$ cat src/rtl/z80_bus_pkg.sv
`default_nettype none
// ============================================================================
//  Module      : z80_bus_pkg
//  Description : Shared types and constants for the Z80 bus bridge and any
//                other logic that classifies Z80 bus cycles.
//  Revision    : 1.0 - initial release
// ============================================================================
package z80_bus_pkg;

  // Bridge transaction states
  typedef enum logic [1:0] {
    IDLE = 2'd0,
    REQ  = 2'd1,
    DONE = 2'd2
  } bus_state_t;

  // Classification of the current Z80 bus cycle
  typedef enum logic [2:0] {
    NONE    = 3'd0,
    MEM_RD  = 3'd1,
    MEM_WR  = 3'd2,
    IO_RD   = 3'd3,
    IO_WR   = 3'd4,
    INTA    = 3'd5,
    REFRESH = 3'd6
  } cycle_class_t;

  // Value the CPU sees when nothing real answers (open bus)
  localparam logic [7:0] Z80_IDLE_DATA = 8'hFF;

  // True for the cycle classes that carry data from CPU to the port
  function automatic logic is_write_class(input cycle_class_t c);
    return (c == MEM_WR) || (c == IO_WR);
  endfunction

endpackage
`default_nettype wire

$ cat src/rtl/z80_cycle_decode.sv
`default_nettype none
// ============================================================================
//  Module      : z80_cycle_decode
//  Description : Purely combinational Z80 strobe decoder. Maps the raw
//                control strobes onto a single cycle_class_t value.
//  Revision    : 1.0 - initial release
// ============================================================================
module z80_cycle_decode
  import z80_bus_pkg::*;
(
  input  logic         m1_n,
  input  logic         mreq_n,
  input  logic         iorq_n,
  input  logic         rd_n,
  input  logic         wr_n,
  input  logic         rfsh_n,
  output cycle_class_t cls
);

  // Strobe combinations are mutually exclusive on a legal bus; the order only
  // matters for illegal overlaps, where memory writes win.
  always_comb begin
    cls = NONE;
    if (!mreq_n && !wr_n) begin
      cls = MEM_WR;
    end else if (!mreq_n && !rd_n && rfsh_n) begin
      cls = MEM_RD;
    end else if (!mreq_n && !rfsh_n) begin
      cls = REFRESH;
    end else if (!iorq_n && !m1_n) begin
      cls = INTA;
    end else if (!iorq_n && !wr_n) begin
      cls = IO_WR;
    end else if (!iorq_n && !rd_n) begin
      cls = IO_RD;
    end
  end

endmodule
`default_nettype wire

$ cat src/rtl/z80_bus_bridge.sv
`default_nettype none
// ============================================================================
//  Module      : z80_bus_bridge
//  Description : Turns qualifying Z80 bus cycles into single requests on a
//                valid/ack memory port, stretching the CPU with wait_n until
//                the port answers. Read data is held on di.
//                Optional: define Z80_IO_BRIDGE_EN to forward I/O cycles to
//                the port (mem_io = 1); otherwise I/O is handled locally.
//  Revision    : 1.0 - initial release
// ============================================================================
module z80_bus_bridge
  import z80_bus_pkg::*;
#(
  parameter logic [7:0] IDLE_DATA      = Z80_IDLE_DATA,
  parameter int         TIMEOUT_CYCLES = 255
) (
  input  logic        clk,
  input  logic        reset_n,
  input  logic        m1_n,
  input  logic        mreq_n,
  input  logic        iorq_n,
  input  logic        rd_n,
  input  logic        wr_n,
  input  logic        rfsh_n,
  input  logic [15:0] A,
  input  logic [7:0]  dout,
  output logic        wait_n,
  output logic [7:0]  di,
  output logic        mem_req,
  output logic        mem_we,
  output logic        mem_io,
  output logic [15:0] mem_addr,
  output logic [7:0]  mem_wdata,
  input  logic        mem_ack,
  input  logic [7:0]  mem_rdata,
  output logic        bus_err
);

  // A zero timeout still needs a 1-bit counter to keep the logic legal
  localparam int             CNT_W    = (TIMEOUT_CYCLES > 0) ? $clog2(TIMEOUT_CYCLES + 1) : 1;
  localparam logic [CNT_W-1:0] CNT_LAST = CNT_W'(TIMEOUT_CYCLES - 1);

  cycle_class_t      cls;
  logic              active;
  logic              local_fill;
  logic              cls_io;
  logic              timeout_hit;

  bus_state_t        state_q, state_d;
  logic              mem_req_q, mem_req_d;
  logic              mem_we_q, mem_we_d;
  logic              mem_io_q, mem_io_d;
  logic [15:0]       mem_addr_q, mem_addr_d;
  logic [7:0]        mem_wdata_q, mem_wdata_d;
  logic [7:0]        di_q, di_d;
  logic              bus_err_q, bus_err_d;
  logic [CNT_W-1:0]  cnt_q, cnt_d;

  z80_cycle_decode u_decode (
    .m1_n   (m1_n),
    .mreq_n (mreq_n),
    .iorq_n (iorq_n),
    .rd_n   (rd_n),
    .wr_n   (wr_n),
    .rfsh_n (rfsh_n),
    .cls    (cls)
  );

`ifdef Z80_IO_BRIDGE_EN
  // I/O cycles travel to the port like memory cycles
  assign active     = (cls == MEM_RD) || (cls == MEM_WR) || (cls == IO_RD) || (cls == IO_WR);
  assign local_fill = (cls == INTA);
  assign cls_io     = (cls == IO_RD) || (cls == IO_WR);
`else
  // I/O reads answer open-bus locally, I/O writes vanish, mem_io stays 0
  assign active     = (cls == MEM_RD) || (cls == MEM_WR);
  assign local_fill = (cls == INTA) || (cls == IO_RD);
  assign cls_io     = 1'b0;
`endif

  assign timeout_hit = (TIMEOUT_CYCLES != 0) && (cnt_q == CNT_LAST);

  // State and datapath registers
  always_ff @(posedge clk or negedge reset_n) begin
    if (!reset_n) begin
      state_q     <= IDLE;
      mem_req_q   <= 1'b0;
      mem_we_q    <= 1'b0;
      mem_io_q    <= 1'b0;
      mem_addr_q  <= 16'h0000;
      mem_wdata_q <= 8'h00;
      di_q        <= IDLE_DATA;
      bus_err_q   <= 1'b0;
      cnt_q       <= '0;
    end else begin
      state_q     <= state_d;
      mem_req_q   <= mem_req_d;
      mem_we_q    <= mem_we_d;
      mem_io_q    <= mem_io_d;
      mem_addr_q  <= mem_addr_d;
      mem_wdata_q <= mem_wdata_d;
      di_q        <= di_d;
      bus_err_q   <= bus_err_d;
      cnt_q       <= cnt_d;
    end
  end

  // Next-state: one request per CPU cycle, released once the strobes drop
  always_comb begin
    state_d = state_q;
    case (state_q)
      IDLE:    if (active) state_d = REQ;
      REQ:     if (mem_ack || timeout_hit) state_d = DONE;
      DONE:    if (!active) state_d = IDLE;
      default: state_d = IDLE;
    endcase
  end

  // Datapath updates: latch on issue, capture read data or abort on timeout
  always_comb begin
    mem_req_d   = mem_req_q;
    mem_we_d    = mem_we_q;
    mem_io_d    = mem_io_q;
    mem_addr_d  = mem_addr_q;
    mem_wdata_d = mem_wdata_q;
    di_d        = di_q;
    bus_err_d   = bus_err_q;
    cnt_d       = cnt_q;
    if (state_q == REQ) begin
      cnt_d = cnt_q + 1'b1;
      if (mem_ack) begin
        mem_req_d = 1'b0;
        if (!mem_we_q) di_d = mem_rdata;
      end else if (timeout_hit) begin
        mem_req_d = 1'b0;
        di_d      = IDLE_DATA;
        bus_err_d = 1'b1;
      end
    end else if (state_q == IDLE && active) begin
      mem_req_d   = 1'b1;
      mem_we_d    = is_write_class(cls);
      mem_io_d    = cls_io;
      mem_addr_d  = A;
      mem_wdata_d = dout;
      cnt_d       = '0;
    end else if (local_fill) begin
      di_d = IDLE_DATA;
    end
  end

  // The CPU is held in reset alongside the bridge, so never stall it then
  assign wait_n    = !(reset_n && active && (state_q != DONE));
  assign di        = di_q;
  assign mem_req   = mem_req_q;
  assign mem_we    = mem_we_q;
  assign mem_io    = mem_io_q;
  assign mem_addr  = mem_addr_q;
  assign mem_wdata = mem_wdata_q;
  assign bus_err   = bus_err_q;

endmodule
`default_nettype wire

$ cat config.mk
export PLATFORM = ihp-sg13g2
export DESIGN_NAME = z80_bus_bridge
export DESIGN_NICKNAME = d
export VERILOG_FILES = /design/src/rtl/z80_bus_pkg.sv /design/src/rtl/z80_cycle_decode.sv /design/src/rtl/z80_bus_bridge.sv
export SDC_FILE = /design/constraint.sdc
export NUM_CORES = 1
export LEC_CHECK = 0
export BUFFER_PORTS_ARGS = -buffer_cell sg13g2_buf_4
export CELL_PAD_IN_SITES_DETAIL_PLACEMENT = 0
export CELL_PAD_IN_SITES_GLOBAL_PLACEMENT = 1
export CORE_UTILIZATION = 45
export CTS_BUF_LIST = sg13g2_buf_8
export CTS_CLUSTER_DIAMETER = 80
export DETAILED_ROUTE_END_ITERATION = 6
export PLACE_DENSITY = 0.9
export SYNTH_ARGS = -nofsm -noshare
export SYNTH_HDL_FRONTEND = slang
export SYNTH_HIERARCHICAL = 1
export SYNTH_SLANG_ARGS = --single-unit
$ cat constraint.sdc
create_clock -name clk -period 3.5 [get_ports clk]
set_input_delay 0.525 -clock clk [delete_from_list [all_inputs] [get_ports clk]]
set_output_delay 0.525 -clock clk [all_outputs]
set_load 0.005 [all_outputs]
==> impl_metrics.env, run 1 <==
export IMPL_drt_pass1_iterations=4
export IMPL_die_width_um=126
export IMPL_start_kind="primary input"
export IMPL_synth_seq_cells=45
export IMPL_synthesis_area_um2=3730
export IMPL_required_ps=2970
export IMPL_rows=23
export IMPL_viasPerCell=5.53
export IMPL_cp_num_buf_inv=3
export IMPL_io_pins=78
export IMPL_yosysWarnings=4
export IMPL_insertion_delay_ps=170
export IMPL_nets=309
export IMPL_ff_latch_area_um2=2200
export IMPL_grt_max_degree=9
export IMPL_cts_max_level=3
export IMPL_routedWlPerCell_um=25.8
export IMPL_leakagePower_nw=219
export IMPL_critical_path_class="primary input to output port"
export IMPL_status="completed"
export IMPL_grt_usage_pct=6.19
export IMPL_synth_distinct_cells=33
export IMPL_crit_arrival_ps=1550
export IMPL_cts_buffer_depth=2
export IMPL_max_freq_ghz=0.483
export IMPL_core_um2=7890
export IMPL_min_period_ps=2070
export IMPL_power_density_nw_per_um2=373
export IMPL_place_area_um2=4760
export IMPL_clk_pin_slew_ps=30
export IMPL_cts_resized_gates=0
export IMPL_cap_viol_max_count=0
export IMPL_tns_ps=0
export IMPL_utilization_pct=63.3
export IMPL_die_h_um=126
export IMPL_grt_pass1_vias=1629
export IMPL_drv_fanout=0
export IMPL_clockRootBuffer="buf_8"
export IMPL_syn_nets=218
export IMPL_hold_worst_slack_ps=292
export IMPL_gr_total_overflow=0
export IMPL_cts_hold_buf=0
export IMPL_dr_first_iter_drc_count=90
export IMPL_crit_chain="buf_4 -> inv_1 -> nand4_1 -> a22oi_1 -> xor2_1 -> nand4_1 -> buf_4"
export IMPL_hp_class="flip-flop to flip-flop"
export IMPL_slew_headroom_pct=81.3
export IMPL_fin_skew_ps=2.96
export IMPL_worst_slack_ps=1430
export IMPL_nWellTaps=0
export IMPL_finalHoldViolations=0
export IMPL_cts_sinks=45
export IMPL_initial_core_util_pct=47.3
export IMPL_numCtsBuffers=9
export IMPL_grt_pass1_wl_mm=10.7
export IMPL_postCtsSetupBuffers=0
export IMPL_final_area_um2=4990
export IMPL_power_mw=1.86
export IMPL_cts_tree="done"
export IMPL_drive_gt1_share_pct=34.2
export IMPL_yosysSeqAreaShare_pct=59.1
export IMPL_post_place_ws_ps=1440
export IMPL_vias=1488
export IMPL_worst_pin_slew_ps=469
export IMPL_ir_worst_vdd_mv=3.19
export IMPL_dieArea_um2=15900
export IMPL_syn_area_per_cell_um2=21.1
export IMPL_setup_viol=0
export IMPL_multiInputGateArea_um2=1300
export IMPL_dp_hpwl_mm=5.59
export IMPL_drt_total_wl_mm=6.93
export IMPL_cp_top_family="simple AND/OR/NAND/NOR gates"
export IMPL_fin_cells=269
export IMPL_crit_fanout=5
export IMPL_n_antenna_cell=0
export IMPL_place_inst=257
export IMPL_ant_nets=0
export IMPL_area_growth_synth_to_final_pct=33.8
export IMPL_gp_congestion=0.509
export IMPL_fin_crit_sh_pct=59.1
export IMPL_grt_antenna_before_repair=0
export IMPL_slowest_delay_ps=260
export IMPL_drc_errors=0
export IMPL_slowest_stage="xor2_1"
export IMPL_finalMaxSlewViolations=0
export IMPL_port_buffers=76
export IMPL_synthCells=177
export IMPL_rsz0062_at_grt="no"
export IMPL_fill_cells=403
export IMPL_cp_end_kind="output port"
flip-flops by register name, indices dropped and copies added (netlist names):
register / cells
di: 8
mem_we: 1
cnt_q: 8
mem_req: 1
bus_err: 1
mem_wdata: 8
state_q: 2
mem_addr: 16
cells by family (layout without fill, tap and decap cells):
kind of cell | after synthesis | in the layout | share of synthesized area [%]
AO/OA/AOI/OAI | 33 | 33 | 9.38
XOR/XNOR | 3 | 3 | 1.17
buffers and inverters | 21 | 113 | 6.03
flip-flops | 45 | 45 | 59.1
multiplexers | 24 | 24 | 11.7
other | 1 | 1 | 0.194
AND/OR/NAND/NOR | 50 | 50 | 12.5
final cells by class:
type                       instances  share of cell area, %
clock buffer                       9                   4.25
clock inverter                     3                  0.327
inverter                          16                   1.78
multi-input combinational        110                   25.9
sequential                        45                   44.1
tie                                1                  0.145
timing repair buffer              85                   23.4
per-layer routing:
metal	wire length, µm	track usage (%)	vias up
Metal5	0	0	-
Metal4	130	0	0
Metal3	3160	9.95	29
Metal2	3640	15.5	638
Metal1	-	-	821
final timing paths:
| path | start | endpoint | slack, ps | depth (start not counted) |
|---|---|---|---|---|
| setup reg to reg | state_q[1] | di[1] | 2280 | 4 |
| hold reg to reg | bus_err | bus_err | 290 | 1 |
| setup / recovery | rd_n | wait_n | 1430 | 7 |
| max in group asynchronous | reset_n | cnt_q[7] | 2400 | 3 |
| hold / removal | bus_err | bus_err | 290 | 1 |
| min in group asynchronous | reset_n | di[5] | 580 | 1 |
report_power, final:
group / internal (mW) / switching [mW]
logic: 0.320 / 0.168
clock network: 0.191 / 0.125
registers: 0.975 / 0.0823
total: 1.49 / 0.375
Yosys cell counts:
| library cell | n | area share [%] |
|---|---|---|
| inv_2 | 1 | 0.19 |
| nor4_1 | 1 | 0.29 |
| inv_1 | 15 | 2.2 |
| nand2_1 | 8 | 1.6 |
| dfrbpq_1 | 45 | 59 |
| mux2_1 | 24 | 12 |
| and2_1 | 1 | 0.24 |
| a21oi_1 | 7 | 1.7 |
| xor2_1 | 2 | 0.78 |
| nand3b_1 | 2 | 0.68 |
| xnor2_1 | 1 | 0.39 |
| nor3_1 | 2 | 0.49 |
| o21ai_1 | 11 | 2.7 |
| nand2_2 | 1 | 0.29 |
| a221oi_1 | 1 | 0.39 |
| nand2b_2 | 1 | 0.39 |
| nand3_1 | 4 | 0.97 |
| nor3_2 | 2 | 0.88 |
| or3_2 | 1 | 0.39 |
| nor2b_2 | 1 | 0.34 |
| buf_16 | 2 | 2.4 |
| and3_1 | 1 | 0.34 |
| nor2_1 | 14 | 2.7 |
| nand4_1 | 3 | 0.88 |
| tielo | 1 | 0.19 |
| nor2b_1 | 5 | 1.2 |
| or3_1 | 1 | 0.34 |
| buf_8 | 1 | 0.63 |
| buf_4 | 1 | 0.39 |
| buf_1 | 1 | 0.19 |
| a21o_1 | 11 | 3.7 |
| nand2b_1 | 2 | 0.49 |
| a22oi_1 | 3 | 0.87 |
worst register-to-register path: stages (launching register included):
cell	delay, ps
dfrbpq_1	220
nand2b_2	160
nor2_1	90
a221oi_1	430
a21o_1	210
cell usage in the layout (no fill, tap or decap), types with 2 or more instances in the layout:
master    synthesis  final
nor2b_1           5      5
nand2_1           8      8
nand3_1           4      4
inv_1            15     18
nand4_1           3      3
o21ai_1          11     11
nor2_1           14     14
a21o_1           11     11
nor3_2            2      2
nand2b_1          2      2
a22oi_1           3      3
buf_8             1      9
xor2_1            2      2
buf_1             1      9
dfrbpq_1         45     45
nand3b_1          2      2
buf_4             1     76
mux2_1           24     24
nor3_1            2      2
a21oi_1           7      7
(Power assumes the default switching activity.)
==> run 2, diff against run 1 <==
--- a/config.mk
+++ b/config.mk
@@ -8,11 +8,11 @@
 export BUFFER_PORTS_ARGS = -buffer_cell sg13g2_buf_4
 export CELL_PAD_IN_SITES_DETAIL_PLACEMENT = 0
 export CELL_PAD_IN_SITES_GLOBAL_PLACEMENT = 1
-export CORE_UTILIZATION = 45
+export CORE_UTILIZATION = 37
 export CTS_BUF_LIST = sg13g2_buf_8
 export CTS_CLUSTER_DIAMETER = 80
 export DETAILED_ROUTE_END_ITERATION = 6
-export PLACE_DENSITY = 0.9
+export PLACE_DENSITY = 0.79
 export SYNTH_ARGS = -nofsm -noshare
 export SYNTH_HDL_FRONTEND = slang
 export SYNTH_HIERARCHICAL = 1
==> constraint.sdc (replaced) <==
create_clock -name clk -period 1.7 [get_ports clk]
set_input_delay 0.255 -clock clk [delete_from_list [all_inputs] [get_ports clk]]
set_output_delay 0.255 -clock clk [all_outputs]
set_load 0.005 [all_outputs]
==> impl_metrics.env, run 2 (synthesis results as in run 1) <==
export IMPL_largest_register_ffs=16
export IMPL_fill_cells=548
export IMPL_die_width_um=135
export IMPL_leakagePower_nw=336
export IMPL_nWellTaps=0
export IMPL_finalHoldViolations=0
export IMPL_ant_nets=0
export IMPL_status="completed"
export IMPL_initial_core_util_pct=38.0
export IMPL_max_freq_ghz=0.655
export IMPL_fin_crit_sh_pct=89.8
export IMPL_rsz0062_at_grt="no"
export IMPL_drt_total_wl_mm=6.83
export IMPL_final_common_cell="buf_4"
export IMPL_r2r_start="state_q[1]"
export IMPL_viasPerCell=5.53
export IMPL_area_growth_synth_to_final_pct=34.6
export IMPL_power_density_nw_per_um2=764
export IMPL_routedWlPerCell_um=25.1
export IMPL_cts_hold_buf=0
export IMPL_slew_headroom_pct=81.1
export IMPL_grt_pass1_wl_mm=10.8
export IMPL_dr_first_iter_drc_count=82
export IMPL_cts_sinks=45
export IMPL_grt_pass1_vias=1669
export IMPL_worst_slack_ps=174
export IMPL_required_ps=1440
export IMPL_gr_total_overflow=0
export IMPL_drive_gt1_share_pct=34.6
export IMPL_hold_worst_slack_ps=274
export IMPL_gp_congestion=0.540
export IMPL_cp_end_kind="output port"
export IMPL_cts_buffer_depth=2
export IMPL_hp_start="A[10]"
export IMPL_cts_tree="done"
export IMPL_ir_worst_vdd_mv=6.15
export IMPL_postCtsSetupBuffers=0
export IMPL_dieArea_um2=18300
export IMPL_insertion_delay_ps=170
export IMPL_dp_hpwl_mm=5.58
export IMPL_drv_fanout=0
export IMPL_io_pins=78
export IMPL_post_place_ws_ps=135
export IMPL_crit_fanout=4
export IMPL_place_inst=260
export IMPL_holdPathStages=2
export IMPL_drt_pass1_iterations=4
export IMPL_core_um2=9810
export IMPL_fin_skew_ps=2.94
export IMPL_mostFrequentLayoutCells="buf_4, dfrbpq_1, mux2_1"
export IMPL_cts_resized_gates=0
export IMPL_worst_pin_slew_ps=473
export IMPL_grt_usage_pct=5.35
export IMPL_n_antenna_cell=0
export IMPL_numCtsBuffers=9
export IMPL_port_buffers=76
export IMPL_vias=1504
export IMPL_slowest_delay_ps=210
export IMPL_clk_pin_slew_ps=30
export IMPL_start_kind="primary input"
export IMPL_slowest_stage="a22oi_1"
export IMPL_tns_ps=0
export IMPL_crit_arrival_ps=1270
export IMPL_crit_chain="buf_4 -> inv_1 -> nand4_1 -> a22oi_1 -> xor2_1 -> buf_1 -> nand4_1 -> buf_4"
export IMPL_fin_cells=272
export IMPL_cts_max_level=3
export IMPL_critical_path_class="primary input to output port"
export IMPL_startpoint="rd_n"
export IMPL_drc_errors=0
export IMPL_reg2reg_slack_ps=470
export IMPL_grt_max_degree=9
export IMPL_die_h_um=135
export IMPL_power_mw=3.84
export IMPL_clockRootBuffer="buf_8"
export IMPL_cap_viol_max_count=0
export IMPL_hp_class="primary input to flip-flop"
export IMPL_rows=26
export IMPL_min_period_ps=1530
export IMPL_grt_antenna_before_repair=0
export IMPL_nets=312
export IMPL_setup_viol=0
export IMPL_finalMaxSlewViolations=0
export IMPL_r2r_cells=4
==> run 2: critical path, delay by kind of cell <==
kind | cells | cell delay [ps]
AOI/OAI and AO/OA | 1 | 210
buffers and inverters | 4 | 350
and+or+nand+nor | 2 | 270
xor gates and xnor gates | 1 | 180
==> run 2: final timing paths <==
check,to
worst max register to register,di[6]
worst min-delay path,mem_addr[10]
max in group asynchronous,bus_err
worst max-delay path,wait_n
worst min register to register,bus_err
min in group asynchronous,cnt_q[4]
==> run 2: metrics by stage <==
| step | cell area, µm² | utilization (%) |
|---|---|---|
| final | 5020 | 51.2 |
| after floorplan | 3730 | - |
| after global placement | 4800 | 48.9 |
| after detailed placement | 4800 | 48.9 |
| after CTS | 5020 | 51.2 |
| after global routing | 5020 | 51.2 |
==> run 2: metal layers <==
layer / vias up / wire (µm) / GRT usage, %
Metal1: 833 / - / -
Metal2: 655 / 3560 / 12.6
Metal3: 16 / 3180 / 9.13
Metal4: 0 / 91 / 0
Metal5: - / 0 / 0
==> run 2: area by class of cell <==
type | count | area [µm²] | share of cell area, %
repair buffers | 88 | 1200 | 23.9
flip-flops and latches | 45 | 2200 | 43.9
inverters | 16 | 88.9 | 1.77
tie cells | 1 | 7.26 | 0.144
clock buffers | 9 | 212 | 4.23
multi-input cells | 110 | 1300 | 25.8
clock inverters | 3 | 16.3 | 0.325
==> run 2: power breakdown <==
group / internal [mW] / switching [mW] / total (mW)
combinational: 0.671 / 0.343 / 1.01
sequential: 2.01 / 0.165 / 2.17
clock: 0.394 / 0.258 / 0.652
==> run 3, diff against run 2 <==
--- a/config.mk
+++ b/config.mk
@@ -5,10 +5,11 @@
 export SDC_FILE = /design/constraint.sdc
 export NUM_CORES = 1
 export LEC_CHECK = 0
+export ABC_AREA = 1
 export BUFFER_PORTS_ARGS = -buffer_cell sg13g2_buf_4
 export CELL_PAD_IN_SITES_DETAIL_PLACEMENT = 0
 export CELL_PAD_IN_SITES_GLOBAL_PLACEMENT = 1
-export CORE_UTILIZATION = 37
+export CORE_UTILIZATION = 36
 export CTS_BUF_LIST = sg13g2_buf_8
 export CTS_CLUSTER_DIAMETER = 80
 export DETAILED_ROUTE_END_ITERATION = 6
==> impl_metrics.env, run 3 <==
export IMPL_cts_hold_buf=0
export IMPL_yosysTopAreaCell="dfrbpq_1"
export IMPL_ir_worst_vdd_mv=4.34
export IMPL_die_width_um=141
export IMPL_dieArea_um2=19900
export IMPL_gr_total_overflow=0
export IMPL_grt_usage_pct=5.64
export IMPL_drc_errors=0
export IMPL_hold_end="mem_addr[2]"
export IMPL_insertion_delay_ps=170
export IMPL_rows=27
export IMPL_place_area_um2=5180
export IMPL_worst_pin_slew_ps=241
export IMPL_final_area_um2=5410
export IMPL_numCtsBuffers=9
export IMPL_final_common_cell="buf_4"
export IMPL_grt_max_degree=9
export IMPL_min_period_ps=1380
export IMPL_reg2reg_slack_ps=460
export IMPL_nets=404
export IMPL_cap_viol_max_count=0
export IMPL_nWellTaps=0
export IMPL_gp_congestion=0.483
export IMPL_r2r_cells=9
export IMPL_start_kind="primary input"
export IMPL_n_antenna_cell=0
export IMPL_max_freq_ghz=0.723
export IMPL_dp_hpwl_mm=6.37
export IMPL_core_um2=10800
export IMPL_synth_flop_cell="dfrbpq_1"
export IMPL_rsz0062_at_grt="no"
export IMPL_fill_cells=653
export IMPL_syn_nets=307
export IMPL_fin_crit_sh_pct=81.3
export IMPL_yosysWarnings=4
export IMPL_cts_sinks=45
export IMPL_leakagePower_nw=368
export IMPL_port_buffers=76
export IMPL_clockRootBuffer="buf_8"
export IMPL_crit_arrival_ps=1420
export IMPL_r2r_start="state_q[0]"
export IMPL_holdPathStages=3
export IMPL_synth_top_cell_area_share_pct=54.5
export IMPL_cts_max_level=3
export IMPL_synth_seq_cells=45
export IMPL_postCtsSetupBuffers=0
export IMPL_io_pins=78
export IMPL_synth_most_common_cell="nand2_1"
export IMPL_drt_metal2_wl_mm=4.48
export IMPL_drv_fanout=0
export IMPL_yosysSeqAreaShare_pct=54.5
export IMPL_largest_register_ffs=16
export IMPL_slew_headroom_pct=90.4
export IMPL_cts_resized_gates=0
export IMPL_finalHoldViolations=0
export IMPL_synthCells=266
export IMPL_critical_path_class="primary input to flip-flop"
export IMPL_crit_fanout=8
export IMPL_dr_wl_metal3_mm=3.27
export IMPL_clk_pin_slew_ps=30
export IMPL_vias=1826
export IMPL_hp_class="primary input to flip-flop"
export IMPL_grt_pass1_vias=1930
export IMPL_synth_common_cells="nand2_1, dfrbpq_1, inv_1"
export IMPL_route_metal4_wl_um=36
export IMPL_viasPerCell=5.02
export IMPL_dr_first_iter_drc_count=106
export IMPL_setup_viol=0
export IMPL_synth_distinct_cells=23
export IMPL_initial_core_util_pct=37.5
export IMPL_hp_start="A[2]"
export IMPL_grt_antenna_before_repair=0
export IMPL_ant_nets=0
export IMPL_status="completed"
export IMPL_fin_skew_ps=1.94
export IMPL_cts_buffer_depth=2
export IMPL_routedWlPerCell_um=21.4
export IMPL_drive_gt1_share_pct=33.5
export IMPL_drt_total_wl_mm=7.79
export IMPL_required_ps=1740
export IMPL_grt_pass1_wl_mm=12.3
export IMPL_area_growth_synth_to_final_pct=33.7
export IMPL_power_density_nw_per_um2=720
export IMPL_reg2reg_to="di[7]"
export IMPL_cp_end_kind="flip-flop"
export IMPL_finalMaxSlewViolations=0
export IMPL_tns_ps=0
export IMPL_synthesis_area_um2=4040
export IMPL_mostFrequentLayoutCells="buf_4, inv_1, nand2_1"
export IMPL_drt_pass1_iterations=4
export IMPL_cts_tree="done"
export IMPL_netlist_top_cells_area="dfrbpq_1, nand2_1, o21ai_1, inv_1, nand2_2"
export IMPL_die_h_um=141
export IMPL_syn_area_per_cell_um2=15.2
run 3: cell types whose count changed after synthesis, sizes merged, moves of 4 or more:
cell    delta
nand3     +14
nand2b     +6
buf        +5
a21o      -11
nor2       +4
o21ai     +20
mux2      -24
inv       +35
nand2     +56
run 3: stage by stage:
stage | total power [mW] | hold slack [ps] | worst slack [ps] | util (%) | std cells
floorplan | 2.68 | 261 | 487 | - | 266
global placement | 3.26 | 277 | 185 | 48.0 | 352
detailed placement | 3.28 | 280 | 145 | 48.0 | 352
CTS | 3.94 | 235 | 326 | 50.2 | 364
global route | 4.12 | 229 | 152 | 50.2 | 364
finish | 3.89 | 245 | 317 | 50.2 | 364
run 3: worst max-delay path by stage:
stage / start / to / cells after the start
after floorplan: rd_n / mem_we / 13
after global placement: rfsh_n / mem_addr[5] / 13
after detailed placement: rfsh_n / mem_addr[9] / 13
after CTS: rfsh_n / mem_addr[3] / 13
after global routing: rd_n / mem_addr[9] / 14
final: rfsh_n / mem_addr[3] / 13
run 3: cell type report:
cell class / instances / area, µm² / area share [%]
Sequential cell: 45 / 2200 / 40.8
Multi-Input combinational cell: 159 / 1420 / 26.2
Timing Repair Buffer: 96 / 1250 / 23.2
Inverter: 51 / 298 / 5.50
Clock buffer: 9 / 212 / 3.93
Clock inverter: 3 / 16.3 / 0.302
Tie cell: 1 / 7.26 / 0.134
run 3: cell families (layout without fill, tap and decap cells):
group	count (synthesis)	count (layout)	share of synthesized area (%)
AO/OA/AOI/OAI	41	41	9.51
other	1	1	0.179
AND/OR/NAND/NOR	117	117	25.2
flip-flops	45	45	54.5
XOR/XNOR	1	1	0.359
buffers and inverters	61	159	10.3
run 3: routing by layer:
layer	vias up	GRT usage (%)	share of wire [%]
Metal1	1050	-	-
Metal2	768	15.1	58
Metal3	8	8.29	42
Metal4	0	0	0.46
Metal5	-	0	0
run 3: power by group:
| group | switching (mW) | internal [mW] | total, mW |
|---|---|---|---|
| clock | 0.259 | 0.394 | 0.653 |
| combinational | 0.500 | 0.584 | 1.08 |
| sequential | 0.149 | 2.00 | 2.15 |
run 3: worst max-delay path, cell delays in order:
cell and delay (ps):
buf_4 70, inv_4 30, nor3_2 100, inv_2 60, a21oi_2 90, inv_1 50, a21oi_1 70, nand2_1 90
nor2b_1 150, buf_1 160, buf_1 170, nand2_1 80, o21ai_1 50
